==> config.mk <==
export PLATFORM = ihp-sg13g2
export DESIGN_NAME = divisor_seq_flat
export DESIGN_NICKNAME = d
export VERILOG_FILES = /design/src/rtl/divisor_seq_pkg.sv /design/src/rtl/divisor_seq_if.sv /design/src/rtl/divisor_step.sv /design/src/rtl/divisor_seq.sv /design/src/flat_wrapper.sv
export SDC_FILE = /design/constraint.sdc
export NUM_CORES = 1
export LEC_CHECK = 0
export ABC_CLOCK_PERIOD_IN_PS = 1200
export BUFFER_PORTS_ARGS = -buffer_cell sg13g2_buf_2
export CORE_MARGIN = 24
export CORE_UTILIZATION = 50
export DETAILED_ROUTE_END_ITERATION = 8
export PLACE_DENSITY_LB_ADDON = 0.2
export SYNTH_ARGS = -nofsm -noshare
export SYNTH_HDL_FRONTEND = slang
export SYNTH_HIERARCHICAL = 1
export SYNTH_SLANG_ARGS = --single-unit
==> constraint.sdc <==
create_clock -name clk -period 1.2 [get_ports clk]
set_input_delay 0.24 -clock clk [delete_from_list [all_inputs] [get_ports clk]]
set_output_delay 0.24 -clock clk [all_outputs]
set_load 0.05 [all_outputs]
==> src/rtl/divisor_seq_pkg.sv <==
// Shared definitions for the sequential restoring divider: state codes and
// state-register width.
package divisor_seq_pkg;

  localparam int STATE_W = 3;

  // State codes are part of the external contract (visible on STATE_OUT and
  // NEXT_OUT), so they are fixed constants rather than a tool-encoded enum.
  localparam logic [STATE_W-1:0] ST_IDLE = 3'd0;
  localparam logic [STATE_W-1:0] ST_LOAD = 3'd1;
  localparam logic [STATE_W-1:0] ST_CALC = 3'd2;
  localparam logic [STATE_W-1:0] ST_DONE = 3'd3;

endpackage

==> src/rtl/divisor_seq_if.sv <==
// Bus bundle for divisor_seq: start request, operands, results and the
// observable internal state.
interface divisor_seq_if
  import divisor_seq_pkg::*;
#(
  parameter int WIDTH = 4
) ();

  logic               en;
  logic [WIDTH-1:0]   A_IN;
  logic [WIDTH-1:0]   B_IN;
  logic [WIDTH-1:0]   Q_OUT;
  logic [WIDTH-1:0]   R_OUT;
  logic [WIDTH-1:0]   A_REG;
  logic [WIDTH-1:0]   B_REG;
  logic [STATE_W-1:0] STATE_OUT;
  logic [STATE_W-1:0] NEXT_OUT;
  logic [WIDTH-1:0]   COUNT_OUT;
  logic               COUNT_MAX;

  // Requester side: drives the start request and operands.
  modport master (
    output en, A_IN, B_IN,
    input  Q_OUT, R_OUT, A_REG, B_REG, STATE_OUT, NEXT_OUT, COUNT_OUT, COUNT_MAX
  );

  // Divider side.
  modport slave (
    input  en, A_IN, B_IN,
    output Q_OUT, R_OUT, A_REG, B_REG, STATE_OUT, NEXT_OUT, COUNT_OUT, COUNT_MAX
  );

endinterface

==> src/rtl/divisor_step.sv <==
// One restoring-division iteration: shift the next dividend bit into the
// partial remainder, trial-subtract the divisor, keep or restore.
module divisor_step
  import divisor_seq_pkg::*;
#(
  parameter int WIDTH = 4
) (
  input  logic [WIDTH-1:0] rem_i,
  input  logic [WIDTH-1:0] a_i,
  input  logic [WIDTH-1:0] b_i,
  output logic [WIDTH-1:0] rem_o,
  output logic [WIDTH-1:0] a_o
);

  logic [WIDTH-1:0] shifted;
  logic [WIDTH:0]   trial;
  logic             neg;

  // The top bit of rem is never set before the last shift because the partial
  // remainder is bounded by the dividend bits consumed so far, so dropping
  // rem[WIDTH-1] is lossless. The extra trial bit is the borrow/sign.
  always_comb begin
    shifted = {rem_i[WIDTH-2:0], a_i[WIDTH-1]};
    trial   = {1'b0, shifted} - {1'b0, b_i};
    neg     = trial[WIDTH];
    rem_o   = neg ? shifted : trial[WIDTH-1:0];
    a_o     = {a_i[WIDTH-2:0], ~neg};
  end

endmodule

==> src/rtl/divisor_seq.sv <==
// Sequential unsigned restoring divider: IDLE -> LOAD -> WIDTH x CALC -> DONE.
// Quotient is accumulated in the dividend shift register A_REG.
// WIDTH must be at least 2.
module divisor_seq
  import divisor_seq_pkg::*;
#(
  parameter int WIDTH = 4
) (
  input  logic          clk,
  input  logic          rst,
  divisor_seq_if.slave  bus
);

  logic [STATE_W-1:0] state_q, state_d;
  logic [WIDTH-1:0]   a_q, a_d;
  logic [WIDTH-1:0]   b_q, b_d;
  logic [WIDTH-1:0]   rem_q, rem_d;
  logic [WIDTH-1:0]   cnt_q, cnt_d;
  logic [WIDTH-1:0]   quo_q, quo_d;
  logic [WIDTH-1:0]   res_q, res_d;
  logic [WIDTH-1:0]   step_rem;
  logic [WIDTH-1:0]   step_a;
  logic               cnt_max;

  divisor_step #(
    .WIDTH (WIDTH)
  ) u_step (
    .rem_i (rem_q),
    .a_i   (a_q),
    .b_i   (b_q),
    .rem_o (step_rem),
    .a_o   (step_a)
  );

  assign cnt_max = (cnt_q == WIDTH'(WIDTH - 1));

  // Next-state logic; reset forces IDLE so NEXT_OUT reflects it immediately.
  always_comb begin
    state_d = ST_IDLE;
    case (state_q)
      ST_IDLE: state_d = bus.en ? ST_LOAD : ST_IDLE;
      ST_LOAD: state_d = ST_CALC;
      ST_CALC: state_d = cnt_max ? ST_DONE : ST_CALC;
      ST_DONE: state_d = ST_IDLE;
      default: state_d = ST_IDLE;
    endcase
    if (rst) state_d = ST_IDLE;
  end

  // Datapath and result updates selected by the current state.
  always_comb begin
    a_d   = a_q;
    b_d   = b_q;
    rem_d = rem_q;
    cnt_d = cnt_q;
    quo_d = quo_q;
    res_d = res_q;
    case (state_q)
      ST_LOAD: begin
        a_d   = bus.A_IN;
        b_d   = bus.B_IN;
        rem_d = '0;
        cnt_d = '0;
      end
      ST_CALC: begin
        a_d   = step_a;
        rem_d = step_rem;
        cnt_d = cnt_q + WIDTH'(1);
      end
      ST_DONE: begin
        quo_d = a_q;
        res_d = rem_q;
      end
      default: ;
    endcase
  end

  // State and datapath registers; reset clears everything and aborts any
  // division in progress without publishing its result.
  always_ff @(posedge clk) begin
    if (rst) begin
      state_q <= ST_IDLE;
      a_q     <= '0;
      b_q     <= '0;
      rem_q   <= '0;
      cnt_q   <= '0;
      quo_q   <= '0;
      res_q   <= '0;
    end else begin
      state_q <= state_d;
      a_q     <= a_d;
      b_q     <= b_d;
      rem_q   <= rem_d;
      cnt_q   <= cnt_d;
      quo_q   <= quo_d;
      res_q   <= res_d;
    end
  end

  assign bus.Q_OUT     = quo_q;
  assign bus.R_OUT     = res_q;
  assign bus.A_REG     = a_q;
  assign bus.B_REG     = b_q;
  assign bus.STATE_OUT = state_q;
  assign bus.NEXT_OUT  = state_d;
  assign bus.COUNT_OUT = cnt_q;
  assign bus.COUNT_MAX = cnt_max;

endmodule

==> src/flat_wrapper.sv <==
// flat-port wrapper written by rule: the top's interface ports become plain ports
module divisor_seq_flat import divisor_seq_pkg::*;
#(
  parameter int WIDTH = 4
)
  (clk, rst, bus_en, bus_A_IN, bus_B_IN, bus_Q_OUT, bus_R_OUT, bus_A_REG, bus_B_REG, bus_STATE_OUT, bus_NEXT_OUT, bus_COUNT_OUT, bus_COUNT_MAX);
  divisor_seq_if #(.WIDTH(WIDTH)) bus_i ();
  input  logic clk;
  input  logic rst;
  input wire logic [$bits(bus_i.en)-1:0] bus_en;
  input wire logic [$bits(bus_i.A_IN)-1:0] bus_A_IN;
  input wire logic [$bits(bus_i.B_IN)-1:0] bus_B_IN;
  output wire logic [$bits(bus_i.Q_OUT)-1:0] bus_Q_OUT;
  output wire logic [$bits(bus_i.R_OUT)-1:0] bus_R_OUT;
  output wire logic [$bits(bus_i.A_REG)-1:0] bus_A_REG;
  output wire logic [$bits(bus_i.B_REG)-1:0] bus_B_REG;
  output wire logic [$bits(bus_i.STATE_OUT)-1:0] bus_STATE_OUT;
  output wire logic [$bits(bus_i.NEXT_OUT)-1:0] bus_NEXT_OUT;
  output wire logic [$bits(bus_i.COUNT_OUT)-1:0] bus_COUNT_OUT;
  output wire logic [$bits(bus_i.COUNT_MAX)-1:0] bus_COUNT_MAX;
  assign bus_i.en = bus_en;
  assign bus_i.A_IN = bus_A_IN;
  assign bus_i.B_IN = bus_B_IN;
  assign bus_Q_OUT = bus_i.Q_OUT;
  assign bus_R_OUT = bus_i.R_OUT;
  assign bus_A_REG = bus_i.A_REG;
  assign bus_B_REG = bus_i.B_REG;
  assign bus_STATE_OUT = bus_i.STATE_OUT;
  assign bus_NEXT_OUT = bus_i.NEXT_OUT;
  assign bus_COUNT_OUT = bus_i.COUNT_OUT;
  assign bus_COUNT_MAX = bus_i.COUNT_MAX;
  divisor_seq #(.WIDTH(WIDTH)) u_core (.clk(clk), .rst(rst), .bus(bus_i));
endmodule
==> results of run 1 <==
sequential cells by signal, summed over array words and instances (netlist names):
signal,flops
u_core/bus.A_REG,4
u_core/bus.STATE_OUT,2
u_core/bus.B_REG,4
u_core/bus.R_OUT,4
u_core/bus.COUNT_OUT,4
u_core/bus.Q_OUT,4
u_core/rem_q,4
cell usage after synthesis (all sizes together), types with 3 or more instances:
master	count	area, um2
a21oi	23	209
nand4	3	32.7
or2	3	27.2
dfrbpq	26	1270
and2	3	27.2
inv	6	32.7
a22oi	8	86.8
nor2b	6	65.3
o21ai	8	72.6
buf	12	160
xnor2	5	72.6
nand3	3	27.2
nand2	36	265
nor2	9	65.3
nand2b	8	78.0
how the worst max path moves through the flow:
| stage | slack, ns | endpoint | cells past startpoint |
|---|---|---|---|
| after floorplan | 0.03 | u_core/rem_q[3]$_SDFFE_PP0P_ | 7 |
| after global placement | 0.17 | u_core/rem_q[0]$_SDFFE_PP0P_ | 7 |
| after detailed placement | 0.06 | u_core/rem_q[0]$_SDFFE_PP0P_ | 7 |
| after CTS | 0.002 | bus_NEXT_OUT[0] | 4 |
| after global routing | -0.003 | bus_NEXT_OUT[0] | 4 |
| final | 0.05 | bus_NEXT_OUT[0] | 4 |
stage by stage:
stage                     power [mW]  instances  util, %  setup WS, ns
after floorplan                 1.43        194        -        0.0298
after global placement          1.47        229     62.3         0.166
after detailed placement        1.48        229     62.3        0.0573
after CTS                       1.83        237     64.3       0.00217
after global routing            1.91        237     65.0      -0.00268
final                           1.83        237     65.0        0.0547
cells in the final DEF (no fill, tap or decap), types with 2 or more instances in the layout:
cell type,instances
nor2_1,9
a21oi_1,22
tielo,2
and2_1,3
buf_1,11
o21ai_1,8
tiehi,26
xnor2_1,5
nand2b_1,7
buf_4,6
or2_1,3
nand2_1,35
nor2b_2,4
inv_1,8
nor2b_1,2
a221oi_1,2
nand4_1,3
dfrbpq_1,19
dfrbpq_2,7
a22oi_1,8
nand3_1,3
buf_2,35
layout make-up:
| type | instances | area share [%] |
|---|---|---|
| clock buffers | 6 | 2.51 |
| clock inverters | 2 | 0.342 |
| inverters | 6 | 1.03 |
| multi-input cells | 122 | 35.9 |
| flip-flops and latches | 26 | 40.4 |
| tie cells | 28 | 6.38 |
| repair buffers | 47 | 13.4 |
power by group through the flow:
stage	Combinational [mW]	Clock, mW	Sequential [mW]
final	0.247	0.361	1.23
after global routing	0.268	0.415	1.23
after CTS	0.238	0.372	1.22
after detailed placement	0.235	0	1.24
after global placement	0.228	0	1.24
after floorplan	0.149	0	1.28
worst max-delay path: stages (launching register included):
cell and delay [ns]:
dfrbpq_2 0.21, or2_1 0.13, o21ai_1 0.12, nor2b_2 0.15, buf_8 0.10
routing by layer:
layer   track usage [%]  vias up
Metal1                -      693
Metal2             14.2      573
Metal3             8.07       47
Metal4                0        0
Metal5                0        -
logic make-up (layout without fill, tap and decap cells):
family	after synthesis	in the layout	share of synthesized area [%]
multiplexers	2	2	1.46
AO/OA/AOI/OAI	42	42	15.7
AND/OR/NAND/NOR	73	73	23.5
buffers and inverters	18	61	7.36
flip-flops	26	26	48.7
other	2	28	0.555
XOR/XNOR	5	5	2.78
repair_timing:
item                                    in CTS  in global routing
pin swaps                                    0                  4
endpoints found under the setup margin       1                  6
hold endpoints to repair                     0                  0
resized for setup                            1                 11
==> flow_summary.toml, run 1 <==
[outcome]
status = "complete, no violations"

[global_routing]
grt_usage_pct = 5.39
antenna_found_initial = 0
grt_max_degree = 9
grt_overflow_total = 0
grt_first_pass_wirelength_um = 8350
grt_pass1_vias = 1268

[sta]
setup_viol = 0
finalHoldViolCount = 0
fin_crit_sh_pct = 95.4
tns_ns = 0
slew_violations = 0
fmax_ghz = 0.873
grt_setup_unrepaired = "true"
hold-worst-slack_ns = 0.205
slew_headroom_pct = 92.3
fin_skew_ns = 0.00703
drv_fanout = 0
tightest_slew_ns = 0.193
min_period_ns = 1.15

[detailed_routing]
dr_total_vias = 1313
first_pass_iters = 4
ant_nets = 0
drc = 0
via_per_inst = 5.54
wl_um = 5420
dr_wl_metal4_um = 193
wl_per_cell_um = 22.9
top_layer = "Metal4"
wl_metal2_um = 2920
wl_metal3_um = 2310
drt-initial-drc-count = 162

[worst_setup_path]
critPathCaptureType = "output port"
crit_fanout = 5
r2r_cells = 7
regToRegSetupSlack_ns = 0.09
cp.required_ns = 0.96
critPathLaunch = "u_core/bus.COUNT_OUT[2]$_SDFFE_PP0P_"
cp.arrival_ns = 0.91
r2r-end = "u_core/rem_q[0]$_SDFFE_PP0P_"
reg2reg_from = "u_core/bus.A_REG[3]$_SDFFE_PP0P_"
path_class = "register to output port"
start_kind = "register"

[run]
maxCapViolCount = 0

[clock_network]
root_buffer = "buf_4"
cts.sinks = 26
cts_setup_buffers = 0
path_clk_slew_ns = 0.05
numCtsBuffers = 5
htree_levels = 2
cts_tree = "built"
clk_latency_ns = 0.20
ctsHoldBuffers = 0
clk_path_buf_depth = 2

[floorplanning]
nWellTaps = 0
die_x_um = 120
chipHeight_um = 120
ioPinCount = 38
core-area_um2 = 4900
start_util_pct = 53.4
rows = 18
die_area_um2 = 14500

[worst_hold_path]
holdCritStartpoint = "bus_B_IN[1]"
hold_path_class = "input pin to register"
hold-path-cell-count = 3
whs_endpoint = "u_core/bus.B_REG[1]$_SDFFE_PP0P_"

[final_layout]
diodes = 0
drive_above_1_share_pct = 24.1
n_fill_cell = 282
regArea_um2 = 1290
area_growth_pct = 21.8
multi_input_area_um2 = 1140
layout.nets = 247
final_area_um2 = 3180

[yosys]
synthFlopType = "dfrbpq_1"
yosysWarnings = 5
synth_cell_types = 30
netlist_area_um2 = 2610
ys_ff_latch = 26
syn_avg_cell_area_um2 = 15.6
synth_cells = 168
yosysSeqAreaShare_pct = 48.7

[power_and_ir_drop]
netSwitchingPower_mw = 0.375
pwr-share-seq_pct = 66.8
p_leak_nw = 117
power.density_nw_per_um2 = 576
p_clk_share_pct = 19.7
sw_frac_of_total_pct = 20.5
combPwrFrac_pct = 13.5
peakVddDrop_uv = 6790
p_int_mw = 1.46

[placement]
placed_cell_area_um2 = 3050
place_hpwl_um = 4290
io_buffers = 35
gp_congestion = 0.578
(Power assumes the default switching activity.)
==> run 2: changes to the inputs <==
--- a/config.mk
+++ b/config.mk
@@ -5,7 +5,7 @@
 export SDC_FILE = /design/constraint.sdc
 export NUM_CORES = 1
 export LEC_CHECK = 0
-export ABC_CLOCK_PERIOD_IN_PS = 1200
+export ABC_CLOCK_PERIOD_IN_PS = 1500
 export BUFFER_PORTS_ARGS = -buffer_cell sg13g2_buf_2
 export CORE_MARGIN = 24
 export CORE_UTILIZATION = 50
==> constraint.sdc (replaced) <==
create_clock -name clk -period 1.5 [get_ports clk]
set_input_delay 0.3 -clock clk [delete_from_list [all_inputs] [get_ports clk]]
set_output_delay 0.3 -clock clk [all_outputs]
set_load 0.05 [all_outputs]
==> flow_summary.toml, run 2 (synthesis results as in run 1) <==
[outcome]
status = "complete, no violations"

[placement]
placed_cell_area_um2 = 3040
dp_slack_ns = 0.355
io_buffers = 35
place_hpwl_um = 4200
gp_congestion = 0.542

[detailed_routing]
wl_metal3_um = 2310
drc = 0
wl_metal2_um = 2670
dr_total_vias = 1292
wl_um = 5200
drt-initial-drc-count = 90
dr_wl_metal4_um = 218
ant_nets = 0
wl_per_cell_um = 22.1
via_per_inst = 5.50
top_layer = "Metal4"
first_pass_iters = 4

[worst_setup_path]
start_kind = "register"
crit_fanout = 8
r2r_cells = 7
regToRegSetupSlack_ns = 0.31
reg2reg_from = "u_core/bus.A_REG[3]$_SDFFE_PP0P_"
path_class = "register to output port"
cp.required_ns = 1.20
critPathCaptureType = "output port"
r2r-end = "u_core/rem_q[0]$_SDFFE_PP0P_"
cp.arrival_ns = 1.02

[run]
maxCapViolCount = 0

[worst_hold_path]
holdCritStartpoint = "bus_B_IN[1]"
hold_path_class = "input pin to register"
hold-path-cell-count = 3
whs_endpoint = "u_core/bus.B_REG[1]$_SDFFE_PP0P_"

[floorplanning]
chipHeight_um = 120
nWellTaps = 0
die_area_um2 = 14500
core-area_um2 = 4900
start_util_pct = 53.4
die_x_um = 120
ioPinCount = 38
rows = 18

[final_layout]
final_area_um2 = 3120
diodes = 0
area_growth_pct = 19.5
drive_above_1_share_pct = 19.6
final_cell_mix = "buf_2 (35), nand2_1 (35), dfrbpq_1 (26), tiehi (26), a21oi_1 (23)"
layout.nets = 246

[sta]
grt_setup_unrepaired = "false"
tightest_slew_ns = 0.223
min_period_ns = 1.32
hold-worst-slack_ns = 0.268
fmax_ghz = 0.756
fin_ws_ns = 0.177
setup_viol = 0
finalHoldViolCount = 0
drv_fanout = 0
slew_headroom_pct = 91.1
slew_violations = 0
fin_skew_ns = 0.00495
fin_crit_sh_pct = 88.2
tns_ns = 0

[clock_network]
path_clk_slew_ns = 0.05
cts.repair.resized = 0
cts_tree = "built"
cts.sinks = 26
clk_latency_ns = 0.20
clk_path_buf_depth = 2
ctsHoldBuffers = 0
cts_setup_buffers = 0
root_buffer = "buf_4"
numCtsBuffers = 5
htree_levels = 2

[global_routing]
grt_overflow_total = 0
grt_first_pass_wirelength_um = 8130
grt_pass1_vias = 1255
grt_usage_pct = 5.24
antenna_found_initial = 0
grt_max_degree = 9

[power_and_ir_drop]
sw_frac_of_total_pct = 20.3
pwr-share-seq_pct = 67.7
power.density_nw_per_um2 = 462
combPwrFrac_pct = 13.0
power_mw = 1.44
netSwitchingPower_mw = 0.293
p_leak_nw = 124
peakVddDrop_uv = 3560
p_clk_share_pct = 19.2
p_int_mw = 1.15
run 2: cell types whose count changed in the layout (fill, tap and decap cells not counted):
cell      previous run  this run
nor2b_2              4         3
buf_8                1         0
dfrbpq_1            19        26
nor2b_1              2         3
a21oi_2              1         0
a21oi_1             22        23
dfrbpq_2             7         0
buf_4                6         5
run 2: cell type report:
type | count | area [um2]
Fill cell | 264 | 1770
Clock inverter | 2 | 10.9
Timing Repair Buffer | 46 | 397
Sequential cell | 26 | 1270
Inverter | 6 | 32.7
Clock buffer | 5 | 72.6
Tie cell | 28 | 203
Multi-Input combinational cell | 122 | 1130
run 2: how the worst max path moves through the flow:
stage                                               from                      endpoint  slack [ns]  depth (start not counted)
finish              u_core/bus.COUNT_OUT[1]$_SDFFE_PP0P_               bus_NEXT_OUT[0]        0.18                          4
global route        u_core/bus.COUNT_OUT[1]$_SDFFE_PP0P_               bus_NEXT_OUT[0]        0.06                          4
CTS                 u_core/bus.COUNT_OUT[1]$_SDFFE_PP0P_               bus_NEXT_OUT[0]        0.15                          4
detailed placement      u_core/bus.A_REG[3]$_SDFFE_PP0P_  u_core/rem_q[0]$_SDFFE_PP0P_        0.36                          7
global placement                                     rst               bus_NEXT_OUT[0]        0.42                          5
floorplan             u_core/bus.STATE_OUT[1]$_SDFF_PP0_               bus_NEXT_OUT[0]        0.07                          4
run 2: power by group through the flow:
stage	sequential (mW)	clock (mW)	combinational, mW
final	0.978	0.277	0.188
after floorplan	1.02	0	0.118
after detailed placement	0.991	0	0.187
after global routing	0.978	0.323	0.205
after global placement	0.990	0	0.182
after CTS	0.978	0.289	0.188
run 2: routing by layer:
layer	vias to the layer above	global-route usage (%)
Metal5	-	0
Metal2	560	13.2
Metal1	688	-
Metal3	44	8.14
Metal4	0	0.165
run 2: critical path, stage by stage (launching register included):
cell and delay (ns):
dfrbpq_1 0.26, nand3_1 0.14, o21ai_1 0.14, nor2b_1 0.13
buf_2 0.16
run 2: metrics by stage:
| step | std cells | utilization, % |
|---|---|---|
| floorplan | 194 | - |
| global placement | 228 | 62.1 |
| detailed placement | 228 | 62.1 |
| CTS | 235 | 63.8 |
| global route | 235 | 63.8 |
| finish | 235 | 63.8 |
==> run 3: changes to the inputs <==
--- a/config.mk
+++ b/config.mk
@@ -11,6 +11,7 @@
 export CORE_UTILIZATION = 50
 export DETAILED_ROUTE_END_ITERATION = 8
 export PLACE_DENSITY_LB_ADDON = 0.2
+export SETUP_SLACK_MARGIN = 0.3
 export SYNTH_ARGS = -nofsm -noshare
 export SYNTH_HDL_FRONTEND = slang
 export SYNTH_HIERARCHICAL = 1
==> flow_summary.toml, run 3 (synthesis results as in run 1) <==
[outcome]
status = "complete, no violations"

[clock_network]
root_buffer = "buf_4"
path_clk_slew_ns = 0.05
htree_levels = 2
cts.sinks = 26
cts_tree = "built"
ctsHoldBuffers = 0
clk_latency_ns = 0.19
clk_path_buf_depth = 2
numCtsBuffers = 5

[sta]
drv_fanout = 0
slew_headroom_pct = 92.0
min_period_ns = 1.22
tightest_slew_ns = 0.200
hold-worst-slack_ns = 0.263
setup_viol = 0
fin_crit_sh_pct = 81.3
slew_violations = 0
tns_ns = 0
fin_skew_ns = 0.00799
finalHoldViolCount = 0
fin_ws_ns = 0.281
fmax_ghz = 0.820
grt_setup_unrepaired = "true"

[global_routing]
grt_overflow_total = 0
grt_first_pass_wirelength_um = 8510
grt_max_degree = 9
grt_usage_pct = 5.35
antenna_found_initial = 0
grt_pass1_vias = 1331

[detailed_routing]
wl_per_cell_um = 22.0
dr_total_vias = 1369
drt-initial-drc-count = 89
via_per_inst = 5.35
ant_nets = 0
drc = 0
wl_metal3_um = 2390
wl_um = 5630
first_pass_iters = 4
wl_metal2_um = 3060
dr_wl_metal4_um = 183
top_layer = "Metal4"

[worst_setup_path]
crit_fanout = 6
critPathCaptureType = "output port"
cp.required_ns = 1.20
crit_chain = "nand3_1, o21ai_1, nor2b_2, buf_8"
critPathBufInv = 1
path_class = "register to output port"
cp.arrival_ns = 0.92
cp_top_family = "simple AND/OR/NAND/NOR gates"
slowest_stage = "dfrbpq_2"
cpPeakStageDelay_ns = 0.22
start_kind = "register"

[final_layout]
multi_input_area_um2 = 1160
diodes = 0
layout.nets = 266
regArea_um2 = 1280
layoutNonFillerInstCount = 256
drive_above_1_share_pct = 22.7
area_growth_pct = 27.2
final_area_um2 = 3330
final_cell_mix = "buf_2 (35), nand2_1 (35), buf_1 (31)"
n_fill_cell = 251
fin_util_pct = 67.9

[floorplanning]
ioPinCount = 38
nWellTaps = 0
die_area_um2 = 14500
rows = 18
core-area_um2 = 4900
chipHeight_um = 120
start_util_pct = 53.4
die_x_um = 120

[power_and_ir_drop]
p_int_mw = 1.17
sw_frac_of_total_pct = 20.2
p_clk_share_pct = 19.1
combPwrFrac_pct = 14.3
netSwitchingPower_mw = 0.297
peakVddDrop_uv = 3320
p_leak_nw = 114
power_mw = 1.47
pwr-share-seq_pct = 66.6
power.density_nw_per_um2 = 442

[placement]
place_hpwl_um = 4260
placed_cell_area_um2 = 3040
gp_congestion = 0.532
io_buffers = 35
dp_slack_ns = 0.349
dp_cells = 227

[run]
maxCapViolCount = 0

[worst_hold_path]
hold_path_class = "input pin to register"
-- run 3: layer usage --
| layer | global-route usage, % | vias to the layer above |
|---|---|---|
| Metal1 | - | 727 |
| Metal2 | 14.1 | 611 |
| Metal3 | 8.04 | 31 |
| Metal4 | 0 | 0 |
| Metal5 | 0 | - |
-- run 3: timing repair --
item,in CTS,in global routing
pin swaps,2,5
resized for setup,4,7
setup buffers,10,11
endpoints found under the setup margin,1,8
-- run 3: layout make-up --
cell class,instances,area share [%]
Timing Repair Buffer,66,16.8
Tie cell,28,6.11
Multi-Input combinational cell,122,34.8
Inverter,6,0.982
Clock buffer,6,2.40
Clock inverter,2,0.327
Sequential cell,26,38.6
-- run 3: path summary, 6_finish.rpt --
path / slack (ns) / startpoint / endpoint / depth (start not counted)
max: 0.28 / u_core/bus.STATE_OUT[1]$_SDFF_PP0_ / bus_NEXT_OUT[0] / 4
min: 0.26 / rst / u_core/bus.COUNT_OUT[3]$_SDFFE_PP0P_ / 2
max reg2reg: 0.29 / u_core/bus.STATE_OUT[1]$_SDFF_PP0_ / u_core/bus.STATE_OUT[0]$_SDFF_PP0_ / 11
min reg2reg: 0.30 / u_core/bus.Q_OUT[0]$_SDFFE_PP0P_ / u_core/bus.Q_OUT[0]$_SDFFE_PP0P_ / 2
-- run 3: worst reg2reg max path, stage by stage (launching register included) --
cell,delay [ns]
dfrbpq_2,0.22
nand3_1,0.10
o21ai_1,0.14
buf_1,0.10
buf_1,0.06
buf_1,0.06
buf_1,0.07
buf_1,0.06
buf_1,0.06
buf_1,0.06
buf_1,0.06
nor2b_2,0.10
-- run 3: power by group through the flow --
stage	clock network, mW	logic, mW	registers [mW]
CTS	0.287	0.195	0.980
detailed placement	0	0.185	0.994
finish	0.281	0.210	0.981
floorplan	0	0.120	1.02
global placement	0	0.182	0.993
global route	0.315	0.230	0.981
